### src/rtl/riscv_pkg.sv
// Shared RISC-V pipeline types: datapath widths, ALU opcodes and the ID->EX register layout.
package riscv_pkg;

  localparam int XLEN       = 32;
  localparam int REG_ADDR_W = 5;

  typedef enum logic [2:0] {
    ALU_ADD = 3'b000,
    ALU_SUB = 3'b001,
    ALU_XOR = 3'b010,
    ALU_SLT = 3'b011,
    ALU_BLT = 3'b100,
    ALU_BGE = 3'b101,
    ALU_NOP = 3'b110
  } alu_op_e;

  typedef struct packed {
    logic                  valid;
    logic [XLEN-1:0]       input_1;
    logic [XLEN-1:0]       input_2;
    alu_op_e               alu_cntrl;
    logic                  br_en;
    logic [REG_ADDR_W-1:0] rd_addr;
    logic                  reg_write;
    logic                  mem_read;
    logic                  mem_write;
    logic [XLEN-1:0]       store_data;
    logic [XLEN-1:0]       pc;
  } id_ex_t;

  // A bubble must look inert to every downstream stage, including the ALU result.
  localparam id_ex_t ID_EX_BUBBLE = '{
    valid:      1'b0,
    input_1:    '0,
    input_2:    '0,
    alu_cntrl:  ALU_NOP,
    br_en:      1'b0,
    rd_addr:    '0,
    reg_write:  1'b0,
    mem_read:   1'b0,
    mem_write:  1'b0,
    store_data: '0,
    pc:         '0
  };

endpackage

### src/rtl/id_ex_stage_if.sv
// Bundle of the decode-side, hazard/forwarding and EX-side signals around the ID->EX register.
interface id_ex_stage_if;
  import riscv_pkg::*;

  logic                  id_valid;
  logic                  id_ready;
  logic [XLEN-1:0]       id_pc;
  logic [REG_ADDR_W-1:0] id_rs1_addr;
  logic [REG_ADDR_W-1:0] id_rs2_addr;
  logic [REG_ADDR_W-1:0] id_rd_addr;
  logic [XLEN-1:0]       id_rs1_data;
  logic [XLEN-1:0]       id_rs2_data;
  logic [XLEN-1:0]       id_imm;
  logic                  id_use_imm;
  logic [2:0]            id_alu_cntrl;
  logic                  id_br_en;
  logic                  id_reg_write;
  logic                  id_mem_read;
  logic                  id_mem_write;

  logic [XLEN-1:0]       alu_result;
  logic [REG_ADDR_W-1:0] mem_rd_addr;
  logic                  mem_reg_write;
  logic [XLEN-1:0]       mem_data;
  logic                  br_taken;
  logic                  ex_hold;

  logic                  ex_valid;
  logic [XLEN-1:0]       ex_input_1;
  logic [XLEN-1:0]       ex_input_2;
  logic [2:0]            ex_alu_cntrl;
  logic                  ex_br_en;
  logic [REG_ADDR_W-1:0] ex_rd_addr;
  logic                  ex_reg_write;
  logic                  ex_mem_read;
  logic                  ex_mem_write;
  logic [XLEN-1:0]       ex_store_data;
  logic [XLEN-1:0]       ex_pc;

  modport master (
    output id_valid, id_pc, id_rs1_addr, id_rs2_addr, id_rd_addr,
           id_rs1_data, id_rs2_data, id_imm, id_use_imm, id_alu_cntrl,
           id_br_en, id_reg_write, id_mem_read, id_mem_write,
           alu_result, mem_rd_addr, mem_reg_write, mem_data, br_taken, ex_hold,
    input  id_ready, ex_valid, ex_input_1, ex_input_2, ex_alu_cntrl, ex_br_en,
           ex_rd_addr, ex_reg_write, ex_mem_read, ex_mem_write, ex_store_data, ex_pc
  );

  modport slave (
    input  id_valid, id_pc, id_rs1_addr, id_rs2_addr, id_rd_addr,
           id_rs1_data, id_rs2_data, id_imm, id_use_imm, id_alu_cntrl,
           id_br_en, id_reg_write, id_mem_read, id_mem_write,
           alu_result, mem_rd_addr, mem_reg_write, mem_data, br_taken, ex_hold,
    output id_ready, ex_valid, ex_input_1, ex_input_2, ex_alu_cntrl, ex_br_en,
           ex_rd_addr, ex_reg_write, ex_mem_read, ex_mem_write, ex_store_data, ex_pc
  );

endinterface

### src/rtl/fwd_mux.sv
// Operand bypass for one source register: x0 is hard zero, EX result beats MEM result beats regfile.
module fwd_mux
  import riscv_pkg::*;
(
  input  logic [REG_ADDR_W-1:0] src_addr,
  input  logic [XLEN-1:0]       src_data,
  input  logic                  ex_fwd_en,
  input  logic [REG_ADDR_W-1:0] ex_rd_addr,
  input  logic [XLEN-1:0]       ex_data,
  input  logic                  mem_fwd_en,
  input  logic [REG_ADDR_W-1:0] mem_rd_addr,
  input  logic [XLEN-1:0]       mem_data,
  output logic [XLEN-1:0]       fwd_data
);

  always_comb begin
    fwd_data = src_data;
    if (src_addr == '0) begin
      fwd_data = '0;
    end else if (ex_fwd_en && (ex_rd_addr == src_addr)) begin
      fwd_data = ex_data;
    end else if (mem_fwd_en && (mem_rd_addr == src_addr)) begin
      fwd_data = mem_data;
    end
  end

endmodule

### src/rtl/id_ex_stage.sv
// ID->EX pipeline register with operand forwarding, load-use bubbles and taken-branch flush.
module id_ex_stage
  import riscv_pkg::*;
(
  input logic          clk,
  input logic          rst,
  id_ex_stage_if.slave bus
);

  id_ex_t          ex_q;
  id_ex_t          ex_d;
  id_ex_t          id_cap;
  logic            uses_rs2;
  logic            load_use;
  logic            ex_fwd_en;
  logic [XLEN-1:0] fwd_rs1;
  logic [XLEN-1:0] fwd_rs2;

  // A load in EX has no data yet, so it can only be bypassed from MEM one cycle later.
  assign ex_fwd_en = ex_q.valid && ex_q.reg_write && !ex_q.mem_read;
  assign uses_rs2  = !bus.id_use_imm || bus.id_mem_write || bus.id_br_en;
  assign load_use  = bus.id_valid && ex_q.valid && ex_q.mem_read && (ex_q.rd_addr != '0) &&
                     ((bus.id_rs1_addr == ex_q.rd_addr) ||
                      (uses_rs2 && (bus.id_rs2_addr == ex_q.rd_addr)));

  fwd_mux u_fwd_rs1 (
    .src_addr    (bus.id_rs1_addr),
    .src_data    (bus.id_rs1_data),
    .ex_fwd_en   (ex_fwd_en),
    .ex_rd_addr  (ex_q.rd_addr),
    .ex_data     (bus.alu_result),
    .mem_fwd_en  (bus.mem_reg_write),
    .mem_rd_addr (bus.mem_rd_addr),
    .mem_data    (bus.mem_data),
    .fwd_data    (fwd_rs1)
  );

  fwd_mux u_fwd_rs2 (
    .src_addr    (bus.id_rs2_addr),
    .src_data    (bus.id_rs2_data),
    .ex_fwd_en   (ex_fwd_en),
    .ex_rd_addr  (ex_q.rd_addr),
    .ex_data     (bus.alu_result),
    .mem_fwd_en  (bus.mem_reg_write),
    .mem_rd_addr (bus.mem_rd_addr),
    .mem_data    (bus.mem_data),
    .fwd_data    (fwd_rs2)
  );

  always_comb begin
    id_cap            = ID_EX_BUBBLE;
    id_cap.valid      = 1'b1;
    id_cap.input_1    = fwd_rs1;
    id_cap.input_2    = bus.id_use_imm ? bus.id_imm : fwd_rs2;
    id_cap.alu_cntrl  = alu_op_e'(bus.id_alu_cntrl);
    id_cap.br_en      = bus.id_br_en;
    id_cap.rd_addr    = bus.id_rd_addr;
    id_cap.reg_write  = bus.id_reg_write;
    id_cap.mem_read   = bus.id_mem_read;
    id_cap.mem_write  = bus.id_mem_write;
    id_cap.store_data = fwd_rs2;
    id_cap.pc         = bus.id_pc;
  end

  // Flush wins over the load-use bubble, which wins over a downstream hold.
  always_comb begin
    ex_d = ex_q;
    if (bus.br_taken || load_use) begin
      ex_d = ID_EX_BUBBLE;
    end else if (!bus.ex_hold) begin
      ex_d = bus.id_valid ? id_cap : ID_EX_BUBBLE;
    end
  end

  assign bus.id_ready = !rst && (bus.br_taken || (!load_use && !bus.ex_hold));

  always_ff @(posedge clk) begin
    if (rst) begin
      ex_q <= ID_EX_BUBBLE;
    end else begin
      ex_q <= ex_d;
    end
  end

  assign bus.ex_valid      = ex_q.valid;
  assign bus.ex_input_1    = ex_q.input_1;
  assign bus.ex_input_2    = ex_q.input_2;
  assign bus.ex_alu_cntrl  = ex_q.alu_cntrl;
  assign bus.ex_br_en      = ex_q.br_en;
  assign bus.ex_rd_addr    = ex_q.rd_addr;
  assign bus.ex_reg_write  = ex_q.reg_write;
  assign bus.ex_mem_read   = ex_q.mem_read;
  assign bus.ex_mem_write  = ex_q.mem_write;
  assign bus.ex_store_data = ex_q.store_data;
  assign bus.ex_pc         = ex_q.pc;

endmodule

### src/flat_wrapper.sv
// flat-port wrapper written by rule: the top's interface ports become plain ports
module id_ex_stage_flat import riscv_pkg::*;
  (clk, rst, bus_id_valid, bus_id_pc, bus_id_rs1_addr, bus_id_rs2_addr, bus_id_rd_addr, bus_id_rs1_data, bus_id_rs2_data, bus_id_imm, bus_id_use_imm, bus_id_alu_cntrl, bus_id_br_en, bus_id_reg_write, bus_id_mem_read, bus_id_mem_write, bus_alu_result, bus_mem_rd_addr, bus_mem_reg_write, bus_mem_data, bus_br_taken, bus_ex_hold, bus_id_ready, bus_ex_valid, bus_ex_input_1, bus_ex_input_2, bus_ex_alu_cntrl, bus_ex_br_en, bus_ex_rd_addr, bus_ex_reg_write, bus_ex_mem_read, bus_ex_mem_write, bus_ex_store_data, bus_ex_pc);
  id_ex_stage_if bus_i ();
  input logic clk;
  input logic rst;
  input wire logic [$bits(bus_i.id_valid)-1:0] bus_id_valid;
  input wire logic [$bits(bus_i.id_pc)-1:0] bus_id_pc;
  input wire logic [$bits(bus_i.id_rs1_addr)-1:0] bus_id_rs1_addr;
  input wire logic [$bits(bus_i.id_rs2_addr)-1:0] bus_id_rs2_addr;
  input wire logic [$bits(bus_i.id_rd_addr)-1:0] bus_id_rd_addr;
  input wire logic [$bits(bus_i.id_rs1_data)-1:0] bus_id_rs1_data;
  input wire logic [$bits(bus_i.id_rs2_data)-1:0] bus_id_rs2_data;
  input wire logic [$bits(bus_i.id_imm)-1:0] bus_id_imm;
  input wire logic [$bits(bus_i.id_use_imm)-1:0] bus_id_use_imm;
  input wire logic [$bits(bus_i.id_alu_cntrl)-1:0] bus_id_alu_cntrl;
  input wire logic [$bits(bus_i.id_br_en)-1:0] bus_id_br_en;
  input wire logic [$bits(bus_i.id_reg_write)-1:0] bus_id_reg_write;
  input wire logic [$bits(bus_i.id_mem_read)-1:0] bus_id_mem_read;
  input wire logic [$bits(bus_i.id_mem_write)-1:0] bus_id_mem_write;
  input wire logic [$bits(bus_i.alu_result)-1:0] bus_alu_result;
  input wire logic [$bits(bus_i.mem_rd_addr)-1:0] bus_mem_rd_addr;
  input wire logic [$bits(bus_i.mem_reg_write)-1:0] bus_mem_reg_write;
  input wire logic [$bits(bus_i.mem_data)-1:0] bus_mem_data;
  input wire logic [$bits(bus_i.br_taken)-1:0] bus_br_taken;
  input wire logic [$bits(bus_i.ex_hold)-1:0] bus_ex_hold;
  output wire logic [$bits(bus_i.id_ready)-1:0] bus_id_ready;
  output wire logic [$bits(bus_i.ex_valid)-1:0] bus_ex_valid;
  output wire logic [$bits(bus_i.ex_input_1)-1:0] bus_ex_input_1;
  output wire logic [$bits(bus_i.ex_input_2)-1:0] bus_ex_input_2;
  output wire logic [$bits(bus_i.ex_alu_cntrl)-1:0] bus_ex_alu_cntrl;
  output wire logic [$bits(bus_i.ex_br_en)-1:0] bus_ex_br_en;
  output wire logic [$bits(bus_i.ex_rd_addr)-1:0] bus_ex_rd_addr;
  output wire logic [$bits(bus_i.ex_reg_write)-1:0] bus_ex_reg_write;
  output wire logic [$bits(bus_i.ex_mem_read)-1:0] bus_ex_mem_read;
  output wire logic [$bits(bus_i.ex_mem_write)-1:0] bus_ex_mem_write;
  output wire logic [$bits(bus_i.ex_store_data)-1:0] bus_ex_store_data;
  output wire logic [$bits(bus_i.ex_pc)-1:0] bus_ex_pc;
  assign bus_i.id_valid = bus_id_valid;
  assign bus_i.id_pc = bus_id_pc;
  assign bus_i.id_rs1_addr = bus_id_rs1_addr;
  assign bus_i.id_rs2_addr = bus_id_rs2_addr;
  assign bus_i.id_rd_addr = bus_id_rd_addr;
  assign bus_i.id_rs1_data = bus_id_rs1_data;
  assign bus_i.id_rs2_data = bus_id_rs2_data;
  assign bus_i.id_imm = bus_id_imm;
  assign bus_i.id_use_imm = bus_id_use_imm;
  assign bus_i.id_alu_cntrl = bus_id_alu_cntrl;
  assign bus_i.id_br_en = bus_id_br_en;
  assign bus_i.id_reg_write = bus_id_reg_write;
  assign bus_i.id_mem_read = bus_id_mem_read;
  assign bus_i.id_mem_write = bus_id_mem_write;
  assign bus_i.alu_result = bus_alu_result;
  assign bus_i.mem_rd_addr = bus_mem_rd_addr;
  assign bus_i.mem_reg_write = bus_mem_reg_write;
  assign bus_i.mem_data = bus_mem_data;
  assign bus_i.br_taken = bus_br_taken;
  assign bus_i.ex_hold = bus_ex_hold;
  assign bus_id_ready = bus_i.id_ready;
  assign bus_ex_valid = bus_i.ex_valid;
  assign bus_ex_input_1 = bus_i.ex_input_1;
  assign bus_ex_input_2 = bus_i.ex_input_2;
  assign bus_ex_alu_cntrl = bus_i.ex_alu_cntrl;
  assign bus_ex_br_en = bus_i.ex_br_en;
  assign bus_ex_rd_addr = bus_i.ex_rd_addr;
  assign bus_ex_reg_write = bus_i.ex_reg_write;
  assign bus_ex_mem_read = bus_i.ex_mem_read;
  assign bus_ex_mem_write = bus_i.ex_mem_write;
  assign bus_ex_store_data = bus_i.ex_store_data;
  assign bus_ex_pc = bus_i.ex_pc;
  id_ex_stage u_core (.clk(clk), .rst(rst), .bus(bus_i));
endmodule
### config.mk
export PLATFORM = asap7
export DESIGN_NAME = id_ex_stage_flat
export DESIGN_NICKNAME = d
export VERILOG_FILES = /design/src/rtl/riscv_pkg.sv /design/src/rtl/id_ex_stage_if.sv /design/src/rtl/fwd_mux.sv /design/src/rtl/id_ex_stage.sv /design/src/flat_wrapper.sv
export SDC_FILE = /design/constraint.sdc
export NUM_CORES = 1
export LEC_CHECK = 0
export BUFFER_PORTS_ARGS = -buffer_cell BUFx4_ASAP7_75t_R
export CAP_MARGIN = 10
export CORE_MARGIN = 2.5
export CORE_UTILIZATION = 25
export CORNER = TC
export CTS_BUF_LIST = BUFx4_ASAP7_75t_R BUFx8_ASAP7_75t_R
export DETAILED_ROUTE_END_ITERATION = 16
export SYNTH_ARGS = -nofsm -noshare
export SYNTH_HDL_FRONTEND = slang
export SYNTH_SLANG_ARGS = --single-unit
### constraint.sdc
# times in ps, capacitances in fF
create_clock -name clk -period 910 [get_ports clk]
set_input_delay 91 -clock clk [delete_from_list [all_inputs] [get_ports clk]]
set_output_delay 91 -clock clk [all_outputs]
set_load 1 [all_outputs]
==> results.ini, run 1 <==
[timing]
worstMarginPinSlew_ps=287.2
finalSetupTns_ps=0
clock.fmax_ghz=2.056
maxSlewViolCount=0
setup_viol=0
relSlewSlack_pct=10.26
rsz0062_at_grt=false
finalHoldViolations=0
finalClockSkew_ps=4.750
period_share_pct=53.45
min_period_ps=486.4

[routing]
dr.first_iter.drc_count=224
drc=0
routed_wl_mm=5.276
wl_per_cell_um=3.555
first_pass_iters=4
postRouteAntennaNets=0
num_vias=11072
viasPerCell=7.461

[status]
status=completed

[logic_synthesis]
syn-cell-area_um2=120.0
synthAdderAreaFrac_pct=0
synth_ff_type=DFFHQNx1
synth_seq_cells=141
synthArstFlopShare_pct=0
synth_seq_area_share_pct=34.26
synth_xor_area_share_pct=1.519
synth_fp_nets=1228
postSynthAreaPerCell_um2=0.1198
postSynthCellCount=1002
synth_commonest_cells=155 x INVx1, 141 x DFFHQNx1, 125 x AND2x2
synth_most_common_cell=INVx1
synth_top_area_share_pct=34.26
yosys_warnings=1
synth_top_cells_by_area=DFFHQNx1 34%, AND2x2 9.1%, OA21x2 8.5%, AO22x1 8.4%, INVx1 5.7%
ys_types=36
synth_compound_area_share_pct=33.52
synth_comb_area_leader=compound AO/OA/AOI/OAI gates
synth_area_leader_cell=DFFHQNx1
yosys.area_share.simple_pct=19.64

[clock_tree]
cts-resized-gates=0
root_buffer=BUFx8
clock_path_buffers=2
ctsHoldBuffers=0
cts_sinks=141
clkTransAtPathRegs_ps=18
cts_setup_buffers=0
clk_latency_ps=68
cts_buffers=17
cts_tree=built
ctsHtreeMaxLevel=4

[placement]
placedCellCount=1453
dp.final_hpwl_mm=4.022
numPortBuffers=367
gp_congestion=0.5558

[floorplan]
die_x_um=26.91
die_y_um=26.91
num_rows=80
initial_utilization_pct=25.40
die-area_um2=724.0
core_region_area_um2=472.4
ios=368

[critical_path]
critPathKind=reg2out
slowest_delay_ps=69
cp_max_fo=45
critical_path.top_delay_family=simple AND/OR/NAND/NOR gates
cpMaxStageDelayCell=DFFHQNx1
end_kind=primary output
cp_cell_sequence=XNOR2x1 > OR4x1 > OR3x1 > AO21x1 > BUFx3 > AOI21x1 > NOR2x1 > BUFx4
start_kind=register
reg2regPathDepth=7
critPathBufInv=2
worst-path-stages=8
cp_data_required_time_ps=819
worstPathArrival_ps=395

[layout]
nets=1538
fin_cells=1484
drive_above_1_share_pct=54.00
syn2layout_area_growth_pct=33.88
diodes=0

[power]
internal-power_w=0.0003143
power_switching_w=0.0001189
p_seq_share_pct=43.8
swShare_pct=27.44
cellLeakagePower_nw=166.1
cellPowerDensity_nw_per_um2=2698
p_clk_share_pct=35.3
comb_power_share_pct=20.9
ir_drop_uv=1368

[job]
maxCapViolations=0

[worst_hold_path]
hp-class=in2reg
hold_path_depth=3

[global_route]
grt_overflow=0
grt_max_degree=99
grt_pass1_vias=10100
grt_util_all_layers_pct=8.441
grt_pass1_wl_mm=7.175

==> worst min-delay path: stages <==
cell,delay [ps]
BUFx4,22
AO22x1,19
AND3x1,16
==> cell families (layout without fill, tap and decap cells) <==
group,Yosys count,in the layout
buffers and inverters,240,562
flip-flops,141,141
AND/OR/NAND/NOR,263,263
XOR/XNOR,11,11
AO/OA/AOI/OAI,347,347
==> flip-flops by register name, indices dropped and copies added, names as in the netlist <==
register and cells:
u_core.bus.ex_br_en 1, u_core.bus.ex_input_2 32, u_core.bus.ex_valid 1, u_core.bus.ex_pc 32, u_core.bus.ex_alu_cntrl 3, u_core.bus.ex_reg_write 1
u_core.bus.ex_mem_read 1, u_core.bus.ex_input_1 32, u_core.bus.ex_rd_addr 5, u_core.bus.ex_mem_write 1, u_core.bus.ex_store_data 32
==> layer usage <==
layer	up-vias	GRT usage (%)	wire length [um]
M4	163	7.337	923
M1	4101	-	-
M7	-	0	0
M5	4	3.387	290
M6	0	0	3
M2	5962	16.99	1915
M3	842	14.29	2142
==> stage by stage <==
stage | setup WS (ps) | power, W | hold WS [ps] | cell area (um^2) | util (%)
2_1_floorplan | 566.0 | 0.0002453 | 67.81 | 120.0 | -
3_3_place_gp | 407.0 | 0.0002866 | 70.01 | 156.4 | 33.11
3_5_place_dp | 404.0 | 0.0002869 | 69.68 | 156.4 | 33.11
4_1_cts | 421.7 | 0.0004366 | 59.55 | 160.6 | 34.01
5_1_grt | 407.1 | 0.0004455 | 58.00 | 160.6 | 34.01
6_report | 423.6 | 0.0004334 | 65.64 | 160.6 | 34.01
==> cell usage in the layout, fill, tap and decap left out, drive strengths merged, types with 2 or more instances in the layout <==
master and n:
INV 168, XNOR2 10, OA21 100, NOR2 4, AO221 25, OA222 2
NOR3 2, AO22 77, OR4 4, AND4 9, AND2 126, OR3 3
OA211 32, OR5 2, NAND2 3, AO21 65, BUF 394, AND3 76
AO211 8, AO32 32, DFFHQN 141, OR2 32
==> path summary, 6_finish.rpt <==
path	from	endpoint	slack (ps)
setup / recovery	u_core.bus.ex_rd_addr[0]	bus_id_ready	424
setup reg to reg	u_core.bus.ex_rd_addr[0]	u_core.bus.ex_input_2[18]	435
hold / removal	bus_id_pc[8]	u_core.bus.ex_pc[8]	66
hold reg to reg	u_core.bus.ex_alu_cntrl[1]	u_core.bus.ex_alu_cntrl[1]	70
==> area by class of cell <==
| type | count | area, um^2 |
|---|---|---|
| Inverter | 155 | 6.780 |
| Multi-Input combinational cell | 621 | 65.61 |
| Timing Repair Buffer | 376 | 38.24 |
| Sequential cell | 141 | 41.12 |
| Fill cell | 2290 | 311.8 |
| Clock buffer | 18 | 3.076 |
| Tap cell | 160 | 4.666 |
| Clock inverter | 13 | 1.152 |
==> power by group through the flow <==
| stage | logic [W] | clock network (W) | registers (W) |
|---|---|---|---|
| final | 0.0000905 | 0.000153 | 0.000190 |
| after floorplan | 0.0000492 | 0 | 0.000196 |
| after detailed placement | 0.0000906 | 0 | 0.000196 |
| after CTS | 0.0000910 | 0.000156 | 0.000190 |
| after global routing | 0.0000943 | 0.000162 | 0.000190 |
| after global placement | 0.0000903 | 0 | 0.000196 |
(Power assumes the default switching activity.)
==> run 2: changes to the inputs <==
Clock period 910 ps to 420 ps, I/O delays scaled along.
==> run 2 against run 1 <==
Net effect:
- critical path depth shrank 1
- first-iteration DRC count grew 13%
- final area grew 1.0%
- flip-flop and latch count is the same
- hold slack lost 50 ps
- via count grew 2.6%
- worst setup slack lost 380 ps
- register-to-register slack lost 380 ps
- critical endpoint unchanged
- largest cell class unchanged
- combinational power grew 120%
- clock power grew 130%
- non-clock buffer count grew 8
- die area is the same
==> results.ini, run 2 (synthesis gave the netlist of run 1 again) <==
[status]
status=completed

[floorplan]
die_x_um=26.91
ios=368
die_y_um=26.91
core_region_area_um2=472.4
num_rows=80
die-area_um2=724.0
initial_utilization_pct=25.40

[critical_path]
cp_max_fo=4
start_kind=register
reg2regPathDepth=7
cp_data_required_time_ps=378
critPathKind=reg2out
end_kind=primary output
worstPathArrival_ps=332

[routing]
first_pass_iters=5
dr.first_iter.drc_count=253
wl_m4_mm=1.050
drc=0
dr.max_layer_used=M6
routed_wl_mm=5.403
wl_m2_mm=1.835
viasPerCell=7.610
wl_per_cell_um=3.619
postRouteAntennaNets=0
num_vias=11362
wl_m3_mm=2.170

[timing]
finalClockSkew_ps=5.079
worstMarginPinSlew_ps=268.5
finalSetupTns_ps=0
final.setup.worst_slack_ps=45.96
relSlewSlack_pct=16.10
clock.fmax_ghz=2.674
rsz0062_at_grt=false
period_share_pct=89.06
setup_viol=0
finalHoldViolations=0
maxSlewViolCount=0
min_period_ps=374.0

[worst_hold_path]
hp-class=in2reg
hold_path_depth=3

[clock_tree]
root_buffer=BUFx8
cts_buffers=17
ctsHtreeMaxLevel=4
ctsHoldBuffers=0
clkTransAtPathRegs_ps=19
clock_path_buffers=2
cts_setup_buffers=0
cts-resized-gates=0
clk_latency_ps=68
cts_sinks=141
cts_tree=built

[power]
cellLeakagePower_nw=168.3
comb_power_share_pct=20.7
ir_drop_uv=2921
internal-power_w=0.0006888
p_seq_share_pct=42.9
swShare_pct=28.06
p_clk_share_pct=36.4
finalPower_w=0.0009577
power_switching_w=0.0002687
cellPowerDensity_nw_per_um2=5902

[layout]
mostFrequentLayoutCell=BUFx4
fin_cells=1493
drive_above_1_share_pct=54.31
nFillCells=2221
multi_input_comb_area_um2=65.61
diodes=0
syn2layout_area_growth_pct=35.23
final_cell_mix=367 x BUFx4, 155 x INVx1, 141 x DFFHQNx1, 125 x AND2x2, 100 x OA21x2
fin_util_pct=34.35
nets=1546
register_area_um2=41.12

[global_route]
grt_pass1_vias=10380
grt_util_all_layers_pct=8.708
grt_pass1_wl_mm=7.371
grt_overflow=0
grt_max_degree=173

[placement]
dp.final_hpwl_mm=4.198
placedCellCount=1461
gp_congestion=0.5621
numPortBuffers=367
pre_cts_slack_ps=67.32

[job]
maxCapViolations=0

-- run 2: power by group through the flow --
stage               clock (W)  sequential, W  combinational, W
floorplan                   0       0.000425          0.000107
global placement            0       0.000425          0.000198
detailed placement          0       0.000425          0.000198
CTS                  0.000353       0.000411          0.000199
global route         0.000367       0.000410          0.000207
finish               0.000349       0.000411          0.000198
-- run 2: worst paths after layout --
check | startpoint | endpoint | slack, ps
setup reg to reg | u_core.bus.ex_rd_addr[1] | u_core.bus.ex_input_2[27] | 56
hold / removal | bus_id_pc[28] | u_core.bus.ex_pc[28] | 16
hold reg to reg | u_core.bus.ex_alu_cntrl[1] | u_core.bus.ex_alu_cntrl[1] | 71
setup / recovery | u_core.bus.ex_rd_addr[1] | bus_id_ready | 46
-- run 2: layout make-up --
cell class,instances,share of cell area (%)
inverters,155,4.178
repair buffers,384,24.14
flip-flops and latches,141,25.34
clock inverters,14,1.087
clock buffers,18,1.941
well taps,160,2.875
multi-input cells,621,40.43
-- run 2: layer usage --
metal,track usage (%),vias up
M7,0,-
M6,0,0
M5,3.824,4
M4,8.031,183
M3,14.66,1031
M2,16.93,6027
M1,-,4117
-- run 2: worst max-delay path: stages (launching register included) --
cell and delay (ps):
DFFHQNx1 69, XNOR2x1 29, OR4x1 48, OR3x1 33, AO21x1 29, AOI21x1 18
NOR2x1 11, BUFx4 27
-- run 2: metrics by stage --
| step | cell area [um^2] | hold WS [ps] |
|---|---|---|
| floorplan | 120.0 | 62.33 |
| global placement | 157.3 | 69.94 |
| detailed placement | 157.3 | 71.09 |
| CTS | 162.3 | 10.49 |
| global route | 162.3 | 9.559 |
| finish | 162.3 | 15.83 |
